<file path="config.mk">
export PLATFORM = asap7
export DESIGN_NAME = multicycle_control_unit
export DESIGN_NICKNAME = d
export VERILOG_FILES = /design/src/rtl/multicycle_control_unit.sv
export SDC_FILE = /design/constraint.sdc
export NUM_CORES = 1
export LEC_CHECK = 0
export BUFFER_PORTS_ARGS = -buffer_cell BUFx3_ASAP7_75t_R
export CAP_MARGIN = 20
export CORE_MARGIN = 1
export CORE_UTILIZATION = 33
export CORNER = TC
export CTS_BUF_LIST = BUFx16f_ASAP7_75t_R
export CTS_CLUSTER_DIAMETER = 5
export DETAILED_ROUTE_END_ITERATION = 10
export GPL_TIMING_DRIVEN = 0
export PLACE_DENSITY = 0.55
export SYNTH_ARGS = -nofsm -noshare
export SYNTH_HDL_FRONTEND = slang
export SYNTH_SLANG_ARGS = --single-unit
</file>
<file path="constraint.sdc">
# times in ps, capacitances in fF
create_clock -name clk_i -period 700 [get_ports clk_i]
set_input_delay 105 -clock clk_i [delete_from_list [all_inputs] [get_ports clk_i]]
set_output_delay 105 -clock clk_i [all_outputs]
set_load 1 [all_outputs]
</file>
<file path="src/rtl/multicycle_control_unit.sv">
// multicycle_control_unit: FETCH/DECODE/EXEC/MEM/WB sequencer for the 24-bit CPU datapath.
// Optional feature macro: CU_MUL_EN (opcode 0111 = R-type MUL, EXEC waits for mul_done_i).
// Ports:
//   clk_i, rst_n_i            clock, asynchronous active-low reset
//   opcode_i                  opcode of fetched word, captured in FETCH when instr_ready_i
//   instr_ready_i             instruction memory data valid
//   mem_ready_i, mul_done_i   data memory / multiplier completion
//   instr_read_o, ir_write_o, pc_write_o                fetch controls
//   reg_dst_o, alu_src_o, mem_to_reg_o, reg_write_o,
//   mem_read_o, mem_write_o, branch_o, alu_op_o         datapath controls
//   illegal_o, instr_done_o   one-cycle pulses
//   instr_count_o             retired-instruction count (wraps)
module multicycle_control_unit #(
   parameter int OPCODE_W = 4,
   parameter int ALUOP_W  = 2,
   parameter int ICNT_W   = 16
) (
   input  logic                clk_i,
   input  logic                rst_n_i,
   input  logic [OPCODE_W-1:0] opcode_i,
   input  logic                instr_ready_i,
   input  logic                mem_ready_i,
   input  logic                mul_done_i,
   output logic                instr_read_o,
   output logic                ir_write_o,
   output logic                pc_write_o,
   output logic                reg_dst_o,
   output logic                alu_src_o,
   output logic                mem_to_reg_o,
   output logic                reg_write_o,
   output logic                mem_read_o,
   output logic                mem_write_o,
   output logic                branch_o,
   output logic [ALUOP_W-1:0]  alu_op_o,
   output logic                illegal_o,
   output logic                instr_done_o,
   output logic [ICNT_W-1:0]   instr_count_o
);
   typedef enum logic [2:0] {FETCH = 3'd0, DECODE = 3'd1, EXEC = 3'd2, MEM = 3'd3, WB = 3'd4} state_e;
   localparam logic [OPCODE_W-1:0] OP_ADDI = OPCODE_W'(4'b0001);
   localparam logic [OPCODE_W-1:0] OP_LS   = OPCODE_W'(4'b0010);
   localparam logic [OPCODE_W-1:0] OP_SS   = OPCODE_W'(4'b0011);
   localparam logic [OPCODE_W-1:0] OP_BEQ  = OPCODE_W'(4'b0100);
   localparam logic [OPCODE_W-1:0] OP_R    = OPCODE_W'(4'b0110);
   localparam logic [OPCODE_W-1:0] OP_MUL  = OPCODE_W'(4'b0111);
`ifdef CU_MUL_EN
   localparam bit MUL_EN = 1'b1;
`else
   localparam bit MUL_EN = 1'b0;
`endif
   state_e              state_q, state_d;
   logic [OPCODE_W-1:0] opcode_q;
   logic [ICNT_W-1:0]   count_q;
   logic                is_r, is_addi, is_ls, is_ss, is_beq, is_mul, legal;
   logic [1:0]          alu_op;
   assign is_r    = opcode_q == OP_R;
   assign is_addi = opcode_q == OP_ADDI;
   assign is_ls   = opcode_q == OP_LS;
   assign is_ss   = opcode_q == OP_SS;
   assign is_beq  = opcode_q == OP_BEQ;
   assign is_mul  = MUL_EN && opcode_q == OP_MUL;
   assign legal   = is_r | is_addi | is_ls | is_ss | is_beq | is_mul;
   assign instr_count_o = count_q;
   always_comb begin
      state_d      = state_q;
      instr_read_o = 1'b0;
      ir_write_o   = 1'b0;
      pc_write_o   = 1'b0;
      reg_dst_o    = 1'b0;
      alu_src_o    = 1'b0;
      mem_to_reg_o = 1'b0;
      reg_write_o  = 1'b0;
      mem_read_o   = 1'b0;
      mem_write_o  = 1'b0;
      branch_o     = 1'b0;
      alu_op       = 2'b00;
      illegal_o    = 1'b0;
      instr_done_o = 1'b0;
      case (state_q)
         FETCH: begin
            instr_read_o = 1'b1;
            ir_write_o   = instr_ready_i;
            pc_write_o   = instr_ready_i;
            state_d      = instr_ready_i ? DECODE : FETCH;
         end
         DECODE: begin
            illegal_o = !legal;
            state_d   = legal ? EXEC : FETCH;
         end
         EXEC: begin
            reg_dst_o    = is_r | is_mul;
            alu_src_o    = is_addi | is_ls | is_ss;
            alu_op       = is_mul ? 2'b11 : is_r ? 2'b01 : is_beq ? 2'b10 : 2'b00;
            branch_o     = is_beq;
            instr_done_o = is_beq;
            state_d      = is_beq ? FETCH : (is_ls | is_ss) ? MEM : (is_mul && !mul_done_i) ? EXEC : WB;
         end
         MEM: begin
            alu_src_o    = 1'b1;
            mem_read_o   = is_ls;
            mem_write_o  = is_ss;
            instr_done_o = is_ss & mem_ready_i;
            state_d      = !mem_ready_i ? MEM : is_ls ? WB : FETCH;
         end
         WB: begin
            reg_write_o  = 1'b1;
            instr_done_o = 1'b1;
            mem_to_reg_o = is_ls;
            reg_dst_o    = is_r | is_mul;
            alu_src_o    = is_addi | is_ls;
            alu_op       = is_mul ? 2'b11 : is_r ? 2'b01 : 2'b00;
            state_d      = FETCH;
         end
         default: state_d = FETCH;
      endcase
      // Outputs are forced low for the whole time reset is asserted, not just after the edge.
      if (!rst_n_i) begin
         instr_read_o = 1'b0;
         ir_write_o   = 1'b0;
         pc_write_o   = 1'b0;
         reg_dst_o    = 1'b0;
         alu_src_o    = 1'b0;
         mem_to_reg_o = 1'b0;
         reg_write_o  = 1'b0;
         mem_read_o   = 1'b0;
         mem_write_o  = 1'b0;
         branch_o     = 1'b0;
         alu_op       = 2'b00;
         illegal_o    = 1'b0;
         instr_done_o = 1'b0;
      end
      alu_op_o = ALUOP_W'(alu_op);
   end
   always_ff @(posedge clk_i or negedge rst_n_i) begin
      if (!rst_n_i) begin
         state_q  <= FETCH;
         opcode_q <= '0;
         count_q  <= '0;
      end else begin
         state_q <= state_d;
         if (state_q == FETCH && instr_ready_i) opcode_q <= opcode_i;
         if (instr_done_o) count_q <= count_q + ICNT_W'(1);
      end
   end
endmodule

</file>
==> flow_results.org, run 1 <==
** Cells and area
- Area added between synthesis and finish :: 35.4%
- Footprint of the flip-flops and latches :: 8.72 um^2
- Post-Layout Inst Area :: 26.3 um^2
- Antenna Cells :: 0
- Fraction of layout cells with a size suffix above 1 :: 37.5%
- Cells fill 45.7% of the core in the end.
- The net count of the finished layout is 210.
- The layout has 302 filler cells.
- Total area of multi-input combinational cells :: 8.49 um^2

** Logic synthesis
- The biggest area contributor in the post-synthesis netlist is DFFASRHQNx1.
- The average instance in the mapped netlist occupies 0.142 um^2.
- Largest cells by area after synthesis :: DFFASRHQNx1, XNOR2x2, INVx1, AND4x1, OR4x1
- Library cells used by synthesis :: 28
- The top cell type by area accounts for 44.9% of the synthesized area.
- Most frequent cells after synthesis :: INVx1, DFFASRHQNx1, AND4x1, OR4x1, XNOR2x2
- Prevailing post-synth register cell :: DFFASRHQNx1
- The synthesized netlist occupies a cell area of 19.4 um^2.
- Syn Inst Count :: 137
- Synthesis inferred 23 register bits.
- For this run, the number of Yosys warnings is 1.
- By instance count, the leading cell after synthesis is INVx1.
- Fraction of registers with async set/reset :: 100%
- Sequential share of the synthesized area :: 44.9%

** Timing
- Clock skew on the completed layout was measured at 1.62 ps.
- The routed design could run at a clock period as short as 463 ps.
- Actual slew at the worst max-slew pin :: 102 ps
- Headroom to the max-slew limit came out at 68.2%.
- The number of max-slew violations in the final report was 0.
- Setup violations remaining at the end of the flow were counted as 0.
- For this run, the top clock speed supported by timing is 2160 MHz.
- Accumulated negative setup slack :: 0 ps
- Final period utilization :: 66.1%
- The number of failing hold endpoints at the final stage came to 0.
- RSZ-0062 raised after global routing :: no

** Outcome
- Run status :: completed

** Clocking
- For this design, the sink count on the clock tree is 23.
- Number of buffers between clock root and the deepest sink :: 2
- Cell at the root of the clock tree :: BUFx16f
- CTS Hold Bufs :: 0
- Clock latency on the worst-skew pair :: 37 ps
- Number of buffers created by CTS :: 3
- Clock-pin slew on the worst setup and hold paths :: 12 ps
- Post-CTS repair timing setup buffer count :: 0
- CTS built an H-tree with a depth of 1.
- PostCTS Resize Cnt :: 0
- TritonCTS built the clock tree.

** Placement
- Port bufs :: 37
- The congestion estimate from routability-driven global placement came to 0.522.
- Detailed placement ended at an HPWL of 297 um.
- Summing all placed instances gives a cell area of 25.3 um^2.

** Worst setup path
- Maximum fanout along the worst path :: 10
- Counting buffers and inverters, the worst setup path is 7 cells deep.
- STA classifies the critical path startpoint as a flip-flop.
- Worst path required time :: 595 ps
- In this design, the stage delay of the slowest critical-path cell is 82 ps.
- Tracing the worst setup path back leads to its startpoint at state_q[0]$_DFF_PN0_.
- Across all register-to-register paths, the minimum setup slack is 338 ps.
- Worst setup EP type :: output pin
- In this run the critical register-to-register path is launched from state_q[0]$_DFF_PN0_.
- For the worst setup path, the data arrival time is 358 ps.
- Grouping stages by cell kind, the critical path spends the most delay in buffers and inverters.
- Following the worst setup path forward leads to its endpoint at instr_done_o.
- Cell mode on critical path :: INVx1
- Destination of the worst register-to-register timing path :: instr_count_o[5]$_DFFE_PN0P_
- Cell-by-cell listing of the critical path :: INVx1, AND3x2, AND4x2, AOI211x1, BUFx6f, INVx1, BUFx3
- For the worst flop-to-flop path, the logic depth is 7.
- The number of buffers and inverters on the critical path is 4.
- Crit path max-delay cell type :: DFFASRHQNx1
- Setup CP Type :: reg -> out

** Global route
- The first global-routing pass estimated 631 um of wire.
- Entering global routing, the biggest net connects 32 pins.
- Global routing finished with a remaining overflow of 0.
- The number of global-route vias before repair was 1,384.
- Global routing used 5.38% of the available tracks.

** Floorplan
- 39 I/O pins were placed.
- Chip Height :: 9.67 um
- Std-Cell Core Area :: 57.6 um^2
- Starting Density :: 33.7%
- Number of placement rows :: 28
- The floorplan step defined a die boundary enclosing 93.5 um^2.
- In this run the horizontal extent of the chip is 9.67 um.

** Worst hold path
- Worst min-delay path startpoint :: instr_count_o[14]$_DFFE_PN0P_
- Type of the tightest min-delay check :: reg -> reg

** Route
- In this run, the number of DRC markers left after iteration 0 of detailed routing was 71.
- Detailed-route wire length per cell :: 1.56 um
- M2 wire length :: 146 um
- The first detailed-routing pass ran for 4 iterations.
- Summed over all nets, wire length on M4 after detailed routing comes to 35 um.
- In this run the remaining antenna-violating nets after routing total 0.
- Routed WL :: 400 um
- DRC violations left :: 0
- Vias post-DR :: 1,436
- Detailed-route vias per instance :: 5.61
- Detailed routing placed a total of 200 um of wire on M3.

** Power and ir drop
- Switching share of power :: 35.2%
- Pwr Density :: 6520 nW/um^2
- Per report_power, the clock group accounts for 26.9% of the total.
- Pleak :: 23.0 nW
- Sequential cells account for 30.8% of the total power.
- Share of power burned in combinational logic :: 42.3%
- Post-layout total power :: 171 uW
- Switching power of the nets :: 60.4 uW
- P_int :: 111 uW
- The worst-case IR drop observed on VDD is 1.60 mV.

** Run
- Maxcap violations :: 0
==> metrics by stage <==
step	worst slack, ps	cells	hold WS [ps]
2_1_floorplan	330	159	71.1
3_3_place_gp	241	252	71.1
3_5_place_dp	238	252	71.8
4_1_cts	237	256	71.8
5_1_grt	220	256	76.9
6_report	237	256	71.5
==> worst min-delay path by stage <==
stage                                               end  slack, ps  cells past startpoint
after global routing      instr_count_o[14]$_DFFE_PN0P_         77                      2
after detailed placement  instr_count_o[14]$_DFFE_PN0P_         72                      2
final                     instr_count_o[14]$_DFFE_PN0P_         71                      2
after CTS                 instr_count_o[14]$_DFFE_PN0P_         72                      2
after global placement    instr_count_o[14]$_DFFE_PN0P_         71                      2
after floorplan           instr_count_o[14]$_DFFE_PN0P_         71                      2
==> flip-flops by register name (all words and copies together), names as in the netlist <==
name / cells
opcode_q: 4
instr_count_o: 16
state_q: 3
==> cell usage in the layout (no fill, tap or decap) <==
cell,instances
AND4x1,9
BUFx2,7
BUFx3,37
XOR2x2,1
XNOR2x1,4
OR3x1,6
INVx3,1
OA21x2,1
AND5x1,2
OR2x2,1
XNOR2x2,9
OA211x2,2
NOR2x1,5
AND3x1,4
AOI22x1,1
OR4x1,9
TIEHIx1,23
OAI21x1,3
INVx4,1
INVx2,1
OR5x1,1
DFFASRHQNx1,23
AO21x1,8
AND3x2,2
BUFx6f,3
AO22x1,1
AND4x2,1
AND2x2,5
INVx1,25
AOI211x1,1
BUFx16f,3
==> per-layer routing <==
layer / share of wire (%) / vias to the layer above / GRT usage (%)
M1: - / 550 / -
M6: 0 / 0 / 0
M5: 4.5 / 0 / 2.13
M3: 50 / 88 / 10.8
M2: 37 / 777 / 11.4
M7: 0 / - / 0
M4: 8.8 / 21 / 1.90
==> cell families (layout without fill, tap and decap cells) <==
kind of cell,after synthesis,after routing,synth area share (%)
other cells,1,23,0.225
compound gates,17,17,9.46
flops,23,23,44.9
simple gates,45,45,22.4
buf+inv,37,78,11.2
xor+xnor,14,14,11.9
==> cell type report <==
cell class / instances / share of cell area, %
Inverter: 27 / 4.66
Timing Repair Buffer: 37 / 12.3
Tie cell: 23 / 3.82
Tap cell: 56 / 6.21
Clock buffer: 3 / 3.66
Sequential cell: 23 / 33.1
Buffer: 10 / 3.60
Clock inverter: 1 / 0.333
Multi-Input combinational cell: 76 / 32.3
==> power groups by stage <==
stage	Combinational [mW]	Clock [mW]	Sequential [mW]
detailed placement	0.0727	0	0.0534
global placement	0.0717	0	0.0531
CTS	0.0730	0.0467	0.0529
finish	0.0725	0.0461	0.0529
global route	0.0762	0.0476	0.0535
floorplan	0.0563	0	0.0519
==> worst reg2reg max path, delay by kind of cell (launching register included) <==
kind                      cells  stage delay, ps
DFF                           1              82
AOI/OAI and AO/OA             1              56
xor gates and xnor gates      1              15
and+or+nand+nor               3             119
buffers and inverters         2              73
Note: power is estimated with default switching activity, not from simulation.
==> run 2: changes to the inputs <==
--- a/config.mk
+++ b/config.mk
@@ -14,7 +14,7 @@
 export CTS_CLUSTER_DIAMETER = 5
 export DETAILED_ROUTE_END_ITERATION = 10
 export GPL_TIMING_DRIVEN = 0
-export PLACE_DENSITY = 0.55
+export PLACE_DENSITY = 0.57
 export SYNTH_ARGS = -nofsm -noshare
 export SYNTH_HDL_FRONTEND = slang
 export SYNTH_SLANG_ARGS = --single-unit
==> constraint.sdc (replaced) <==
# times in ps, capacitances in fF
create_clock -name clk_i -period 390 [get_ports clk_i]
set_input_delay 58.5 -clock clk_i [delete_from_list [all_inputs] [get_ports clk_i]]
set_output_delay 58.5 -clock clk_i [all_outputs]
set_load 1 [all_outputs]
==> flow_results.org, run 2 (synthesis gave the netlist of run 1 again) <==
** Route
- The via density per instance was 5.55 (was 5.61).
- The wire length the detailed router placed on M2 came to 144 um (was 146 um).
- M4 Wirelength :: 30 um (was 35 um)
- Number of antenna-violating nets in the routed design :: 0 (unchanged)
- The starting DRC count in detailed routing is 11 (was 71).
- Detailed-route wire length per cell :: 1.42 um (was 1.56 um)
- DRC violations left :: 0 (unchanged)
- The sum of routed wire length over all layers came to 364 um (was 400 um).
- The M3 wirelength from detailed routing was 169 um (was 200 um).
- The overall via count from detail_route was 1,427 (was 1,436).
- The number of detailed-route iterations in the first pass is 2 (was 4).

** Worst setup path
- Worst R2R Start :: state_q[0]$_DFF_PN0_ (unchanged)
- Cell-by-cell listing of the critical path :: INVx1, AND3x2, AND4x2, AOI211x1, BUFx6f, INVx1, BUFx3 (unchanged)
- Arrival time worst endpoint :: 311 ps (was 358 ps)
- Crit path max-delay cell type :: DFFASRHQNx1 (unchanged)
- The number of buffers and inverters on the critical path came to 4 (unchanged).
- The register-to-register setup slack was 46 ps (was 338 ps).
- Worst path required time :: 332 ps (was 595 ps)
- Worst-case reg-to-reg path depth :: 7 (unchanged)
- The kind of cell with the highest combined delay on the critical path is buffers and inverters (unchanged).
- The path type of the worst setup path is reg -> out (unchanged).
- The cell repeated most along the worst path is INVx1 (unchanged).
- Maximum fanout along the worst path :: 10 (unchanged)
- The element type at the critical path start is a flip-flop (unchanged).
- Delay contributed by the slowest stage of the critical path :: 81 ps (was 82 ps)
- Destination of the worst register-to-register timing path :: instr_count_o[10]$_DFFE_PN0P_ (was instr_count_o[5]$_DFFE_PN0P_)
- The critical path endpoint category was an output pin (unchanged).

** Cells and area
- Most common cell after layout, fill and taps aside :: BUFx3 (unchanged)
- Fin nets :: 211 (was 210)
- Flip-flop count of the largest register, all copies and words added :: 16 (unchanged)
- Post-Layout Inst Area :: 26.4 um^2 (was 26.3 um^2)
- Most frequent cells in the layout :: BUFx3, INVx1, DFFASRHQNx1, TIEHIx1 (unchanged)
- The fraction of layout instances using a drive strength above 1 is 37.8% (was 37.5%).
- The growth of design area from synthesis to finish was 35.9% (was 35.4%).
- The number of diodes was 0 (unchanged).

** Placement
- Final GP Congestion :: 0.512 (was 0.522)
- Placed cell area :: 25.3 um^2 (unchanged)
- HPWL reported at the end of detailed placement :: 271 um (was 297 um)
- Port bufs :: 37 (unchanged)

** Clocking
- The buffer depth of the longest clock path was 2 (unchanged).
- The number of sinks driven by the clock tree is 23 (unchanged).
- The number of buffers inserted for hold repair after clock tree synthesis came to 0 (unchanged).
- Clock tree from TritonCTS :: built (unchanged)
- Number of buffers created by CTS :: 3 (unchanged)
- Cell at the root of the clock tree :: BUFx16f (unchanged)
- Clock-pin slew on the worst setup and hold paths :: 11 ps (was 12 ps)
- Maximum level of the CTS H-tree :: 1 (unchanged)
- The insertion delay to the later sink of the worst-skew pair is 36 ps (was 37 ps).

** Global route
- GRT Total Usage :: 5.06% (was 5.38%)
- Global-route congestion overflow total :: 0 (unchanged)
- The number of global-route vias before repair was 1,353 (was 1,384).
- The first-pass GRT wire length came to 592 um (was 631 um).
- The maximum number of pins on one net before global-route repair is 32 (unchanged).

** Floorplan
- Total die area :: 93.5 um^2 (unchanged)
- Top-Level Pins :: 39 (unchanged)
- Starting Density :: 33.7% (unchanged)
- Chip Height :: 9.67 um (unchanged)
- The total core area came to 57.6 um^2 (unchanged).
- The horizontal die dimension is 9.67 um (unchanged).
- Number of placement rows :: 28 (unchanged)

** Timing
- Total setup violations reported at the end of the flow :: 0 (unchanged)
- The worst path needs 370 ps of the cycle, external delays included.
- Timing would allow up to 2700 MHz.
- RSZ-0062 raised after global routing: no (unchanged).
- The number of failing hold endpoints at the final stage is 0 (unchanged).
- Accumulated negative setup slack :: 0 ps (unchanged)
- Actual slew at the worst max-slew pin :: 91.0 ps (was 102 ps)
- In the finished design, the share of the clock period the worst path needs comes to 94.9%.
- The final clock skew came to 1.54 ps (was 1.62 ps).
- The headroom to the max-slew limit came to 71.6% (was 68.2%).
- Final number of max-transition violations :: 0 (unchanged)

** Power and ir drop
- Post-layout total power :: 307 uW (was 171 uW)
- Peak supply drop :: 2.57 mV (was 1.60 mV)
- The static leakage power was 23.2 nW (was 23.0 nW).
- Pwr Density :: 11,600 nW/um^2 (was 6520 nW/um^2)

** Outcome
- Run status: completed (unchanged).

** Worst hold path
- Type of the tightest min-delay check :: in -> async (was reg -> reg)

** Run
- The number of maximum-capacitance constraint violations is 0 (unchanged).
[run 2: cell type report]
class,instances,area (um^2)
plain buffers,10,0.948
clock buffers,3,0.962
clock inverters,1,0.0875
fillers,312,31.2
inverters,27,1.22
multi-input cells,76,8.49
flip-flops and latches,23,8.72
well taps,56,1.63
tie cells,23,1.01
repair buffers,38,3.32
[run 2: layer usage]
| metal | track usage, % | share of wire [%] |
|---|---|---|
| M2 | 11.4 | 40 |
| M3 | 9.34 | 46 |
| M4 | 2.18 | 8.2 |
| M5 | 1.89 | 5.2 |
| M6 | 0 | 0 |
| M7 | 0 | 0 |
[run 2: per-stage QoR]
stage	utilization, %	setup WS, ps	std cells	hold slack [ps]
5_1_grt	45.8	6.96	257	30.9
2_1_floorplan	-	61.3	159	37.3
3_3_place_gp	43.9	19.3	252	71.6
4_1_cts	45.8	19.6	257	32.0
3_5_place_dp	43.9	19.8	252	72.0
6_report	45.8	20.1	257	30.5
[run 2: worst max-delay path by stage]
stage	startpoint	end	slack (ps)	depth (start not counted)
6_report	state_q[0]$_DFF_PN0_	instr_done_o	20	7
5_1_grt	state_q[0]$_DFF_PN0_	instr_done_o	7	7
4_1_cts	state_q[0]$_DFF_PN0_	instr_done_o	20	7
3_5_place_dp	state_q[0]$_DFF_PN0_	instr_done_o	20	7
3_3_place_gp	state_q[0]$_DFF_PN0_	instr_done_o	19	7
2_1_floorplan	state_q[0]$_DFF_PN0_	instr_count_o[8]$_DFFE_PN0P_	61	7
[run 2: repair_timing]
| action | 4_1_cts | 5_1_grt |
|---|---|---|
| resized for setup | 0 | 0 |
| endpoints found under the hold margin | 0 | 0 |
| setup buffers | 1 | 0 |
| endpoints found under the setup margin | 1 | 0 |
[run 2: report_power, final]
part | switching (mW) | internal (mW)
Combinational | 0.0607 | 0.0692
Sequential | 0.0188 | 0.0760
Clock | 0.0277 | 0.0546
==> run 3: changes to the inputs <==
--- a/config.mk
+++ b/config.mk
@@ -7,6 +7,7 @@
 export LEC_CHECK = 0
 export BUFFER_PORTS_ARGS = -buffer_cell BUFx3_ASAP7_75t_R
 export CAP_MARGIN = 20
+export CORE_ASPECT_RATIO = 1.75
 export CORE_MARGIN = 1
 export CORE_UTILIZATION = 33
 export CORNER = TC
==> flow_results.org, run 3 (synthesis gave the netlist of run 1 again) <==
** Global route
- The maximum number of pins on one net before global-route repair came to 32 (unchanged).
- The M4 routing resource usage after global routing was 2.20% (was 2.18%).
- M3 track utilization from global routing :: 11.5% (was 9.34%)
- Vias in the first global route :: 1,473 (was 1,353)
- The M2 capacity usage during global routing is 9.52% (was 11.4%).
- First-pass GRT wire length :: 639 um (was 592 um)
- Most congested layer reported by global routing :: M3 (was M2)
- The global-route congestion overflow total was 0 (unchanged).
- GRT Total Usage :: 5.16% (was 5.06%)

** Cells and area
- Most frequent cells in the layout: BUFx3, INVx1, DFFASRHQNx1, TIEHIx1 (unchanged).
- Most common cell after layout, fill and taps aside :: BUFx3 (unchanged)
- The flip-flop count of the largest register after layout came to 16 (unchanged).
- The core utilization of the finished layout was 47.0% (was 45.8%).
- Antenna Cells :: 0 (unchanged)
- Fraction of layout cells with a size suffix above 1 :: 37.3% (was 37.8%)
- The growth of design area from synthesis to finish came to 38.4% (was 35.9%).
- Fin nets :: 211 (unchanged)

** Worst setup path
- Setup slack on the worst flop-to-flop path :: 44 ps (was 46 ps)
- The depth of the worst register-to-register path came to 7 (unchanged).
- The maximum fanout encountered on the critical timing path came to 10 (unchanged).
- The arrival time reported for the critical path endpoint is 311 ps (about the same).
- Type of element launching the critical path :: flip-flop (unchanged)
- The critical path endpoint category is an output pin (unchanged).
- The cell repeated most along the worst path is INVx1 (unchanged).
- The path type of the worst setup path was reg -> out (unchanged).
- Critical path buffer and inverter count :: 4 (unchanged)
- Delay contributed by the slowest stage of the critical path :: 80 ps (was 81 ps)
- The cell at the slowest stage of the critical path is DFFASRHQNx1 (unchanged).
- Cell-by-cell listing of the critical path :: INVx1, AND3x2, AND4x2, AOI211x1, BUFx6f, INVx1, BUFx3 (unchanged)
- The number of stages on the worst setup path is 7 (unchanged).
- The data required time at the worst endpoint is 332 ps (about the same).
- The kind of cell with the highest combined delay on the critical path was buffers and inverters (unchanged).

** Clocking
- The number of buffers inserted for hold repair after clock tree synthesis was 0 (unchanged).
- Number of sinks handled by clock tree synthesis :: 23 (unchanged)
- The clock transition at the register clock pins on the worst setup and hold paths after CTS is 11 ps (about the same).
- The clock tree from TritonCTS is built (unchanged).
- The post-CTS resize count was 0 (unchanged).
- The total number of H-tree levels is 1 (unchanged).
- Number of buffers created by CTS :: 3 (unchanged)
- The buffer depth of the longest clock path was 2 (unchanged).
- Cell at the root of the clock tree :: BUFx16f (unchanged)
- The insertion delay to the later sink of the worst-skew pair is 37 ps (was 36 ps).
- The number of setup buffers added after CTS is 1 (unchanged).

** Route
- The number of detailed-route iterations in the first pass was 2 (unchanged).
- The remaining antenna violation count after routing was 0 (unchanged).
- The starting DRC count in detailed routing was 11 (unchanged).
- The sum of routed wire length over all layers came to 384 um (was 364 um).
- Vias post-DR :: 1,399 (was 1,427)
- Detailed-route wire length per cell :: 1.40 um (was 1.42 um)
- Detailed-route vias per instance :: 5.09 (was 5.55)
- The total DRC errors in the routed layout was 0 (unchanged).

** Floorplan
- The die boundary height is 12.1 um (was 9.67 um).
- The effective utilization at floorplan was 34.0% (was 33.7%).
- Number of placement rows :: 37 (was 28)
- The horizontal die dimension came to 7.80 um (was 9.67 um).
- Std-Cell Core Area :: 57.2 um^2 (was 57.6 um^2)
- Top-Level Pins :: 39 (unchanged)
- Total die area :: 94.7 um^2 (was 93.5 um^2)

** Placement
- Final GP Congestion :: 0.506 (was 0.512)
- The HPWL reported at the end of detailed placement is 302 um (was 271 um).
- The count of input and output buffers came to 37 (unchanged).

** Worst hold path
- The kind of path behind the tightest hold check is in -> async (unchanged).

** Timing
- Highest Clock Rate :: 2710 MHz (was 2700 MHz)
- The headroom to the max-slew limit was 72.4% (was 71.6%).
- The hold slack was 30.6 ps (was 30.5 ps).
- The number of max-slew violations in the final report was 0 (unchanged).
- Min Clock Period, post-route :: 370 ps (about the same)
- The period utilization is 94.8% (was 94.9%).
- The total negative slack is 0 ps (unchanged).
- Number of endpoints with negative hold slack in the final report :: 0 (unchanged)
- The transition at the pin with the smallest max-transition slack came to 88.2 ps (was 91.0 ps).
- RSZ-0062 raised after global routing :: no (unchanged)
- The setup-violating endpoint count in the final report was 0 (unchanged).
- Setup clock skew after layout :: 1.90 ps (was 1.54 ps)

** Outcome
- Run status: completed (unchanged).

** Power and ir drop
- Portion of total power attributed to the clock network :: 25.8% (was 26.8%)
- Switching share of power :: 34.5% (was 34.9%)
- The sequential share of power was 31.3% (was 30.9%).
- The static leakage power is 23.1 nW (was 23.2 nW).
- P_int :: 199 uW (was 200 uW)
- Peak supply drop :: 4.35 mV (was 2.57 mV)
- Pwr Density :: 11,300 nW/um^2 (was 11,600 nW/um^2)
- The net load switching power came to 105 uW (was 107 uW).
- The combinational share of power is 42.9% (was 42.3%).

** Run
- The number of maximum-capacitance constraint violations came to 0 (unchanged).
-- run 3: layout make-up --
class	instances	area [um^2]
sequential	23	8.72
timing repair buffer	38	3.32
fill	330	30.3
tap	74	2.16
clock buffer	3	0.962
tie	23	1.01
clock inverter	1	0.0437
inverter	27	1.22
buffer	10	0.948
multi-input combinational	76	8.49
-- run 3: worst register-to-register path: stages, from the launching register on --
cell	delay [ps]
DFFASRHQNx1	80
INVx1	27
AND3x2	39
AND4x2	39
AOI211x1	27
BUFx3	34
OR5x1	50
XNOR2x2	31
-- run 3: path summary, 6_finish.rpt --
kind / from / to
max reg2reg: state_q[0]$_DFF_PN0_ / instr_count_o[10]$_DFFE_PN0P_
min: rst_n_i / instr_count_o[4]$_DFFE_PN0P_
max in group asynchronous: rst_n_i / opcode_q[0]$_DFFE_PN0P_
max: state_q[0]$_DFF_PN0_ / instr_done_o
min reg2reg: instr_count_o[14]$_DFFE_PN0P_ / instr_count_o[14]$_DFFE_PN0P_
min in group clk_i: opcode_i[1] / opcode_q[1]$_DFFE_PN0P_
-- run 3: routing by layer --
layer  wire length (um)  up-vias
M1                    -      550
M7                    0        -
M3                  212       62
M5                   11        0
M2                  120      771
M4                   39       16
M6                    0        0
-- run 3: power by group through the flow --
stage	sequential (mW)	clock [mW]	combinational, mW
2_1_floorplan	0.0931	0	0.101
3_3_place_gp	0.0955	0	0.129
3_5_place_dp	0.0960	0	0.130
4_1_cts	0.0950	0.0803	0.131
5_1_grt	0.0964	0.0819	0.137
6_report	0.0950	0.0785	0.130
-- run 3: metrics by stage --
| step | power (mW) | std cells | setup WS [ps] | cell area [um^2] |
|---|---|---|---|---|
| 3_5_place_dp | 0.226 | 270 | 22.8 | 25.8 |
| 5_1_grt | 0.316 | 275 | 8.89 | 26.9 |
| 2_1_floorplan | 0.194 | 159 | 61.3 | 20.4 |
| 3_3_place_gp | 0.224 | 270 | 21.0 | 25.8 |
| 6_report | 0.304 | 275 | 20.4 | 26.9 |
| 4_1_cts | 0.307 | 275 | 20.0 | 26.9 |
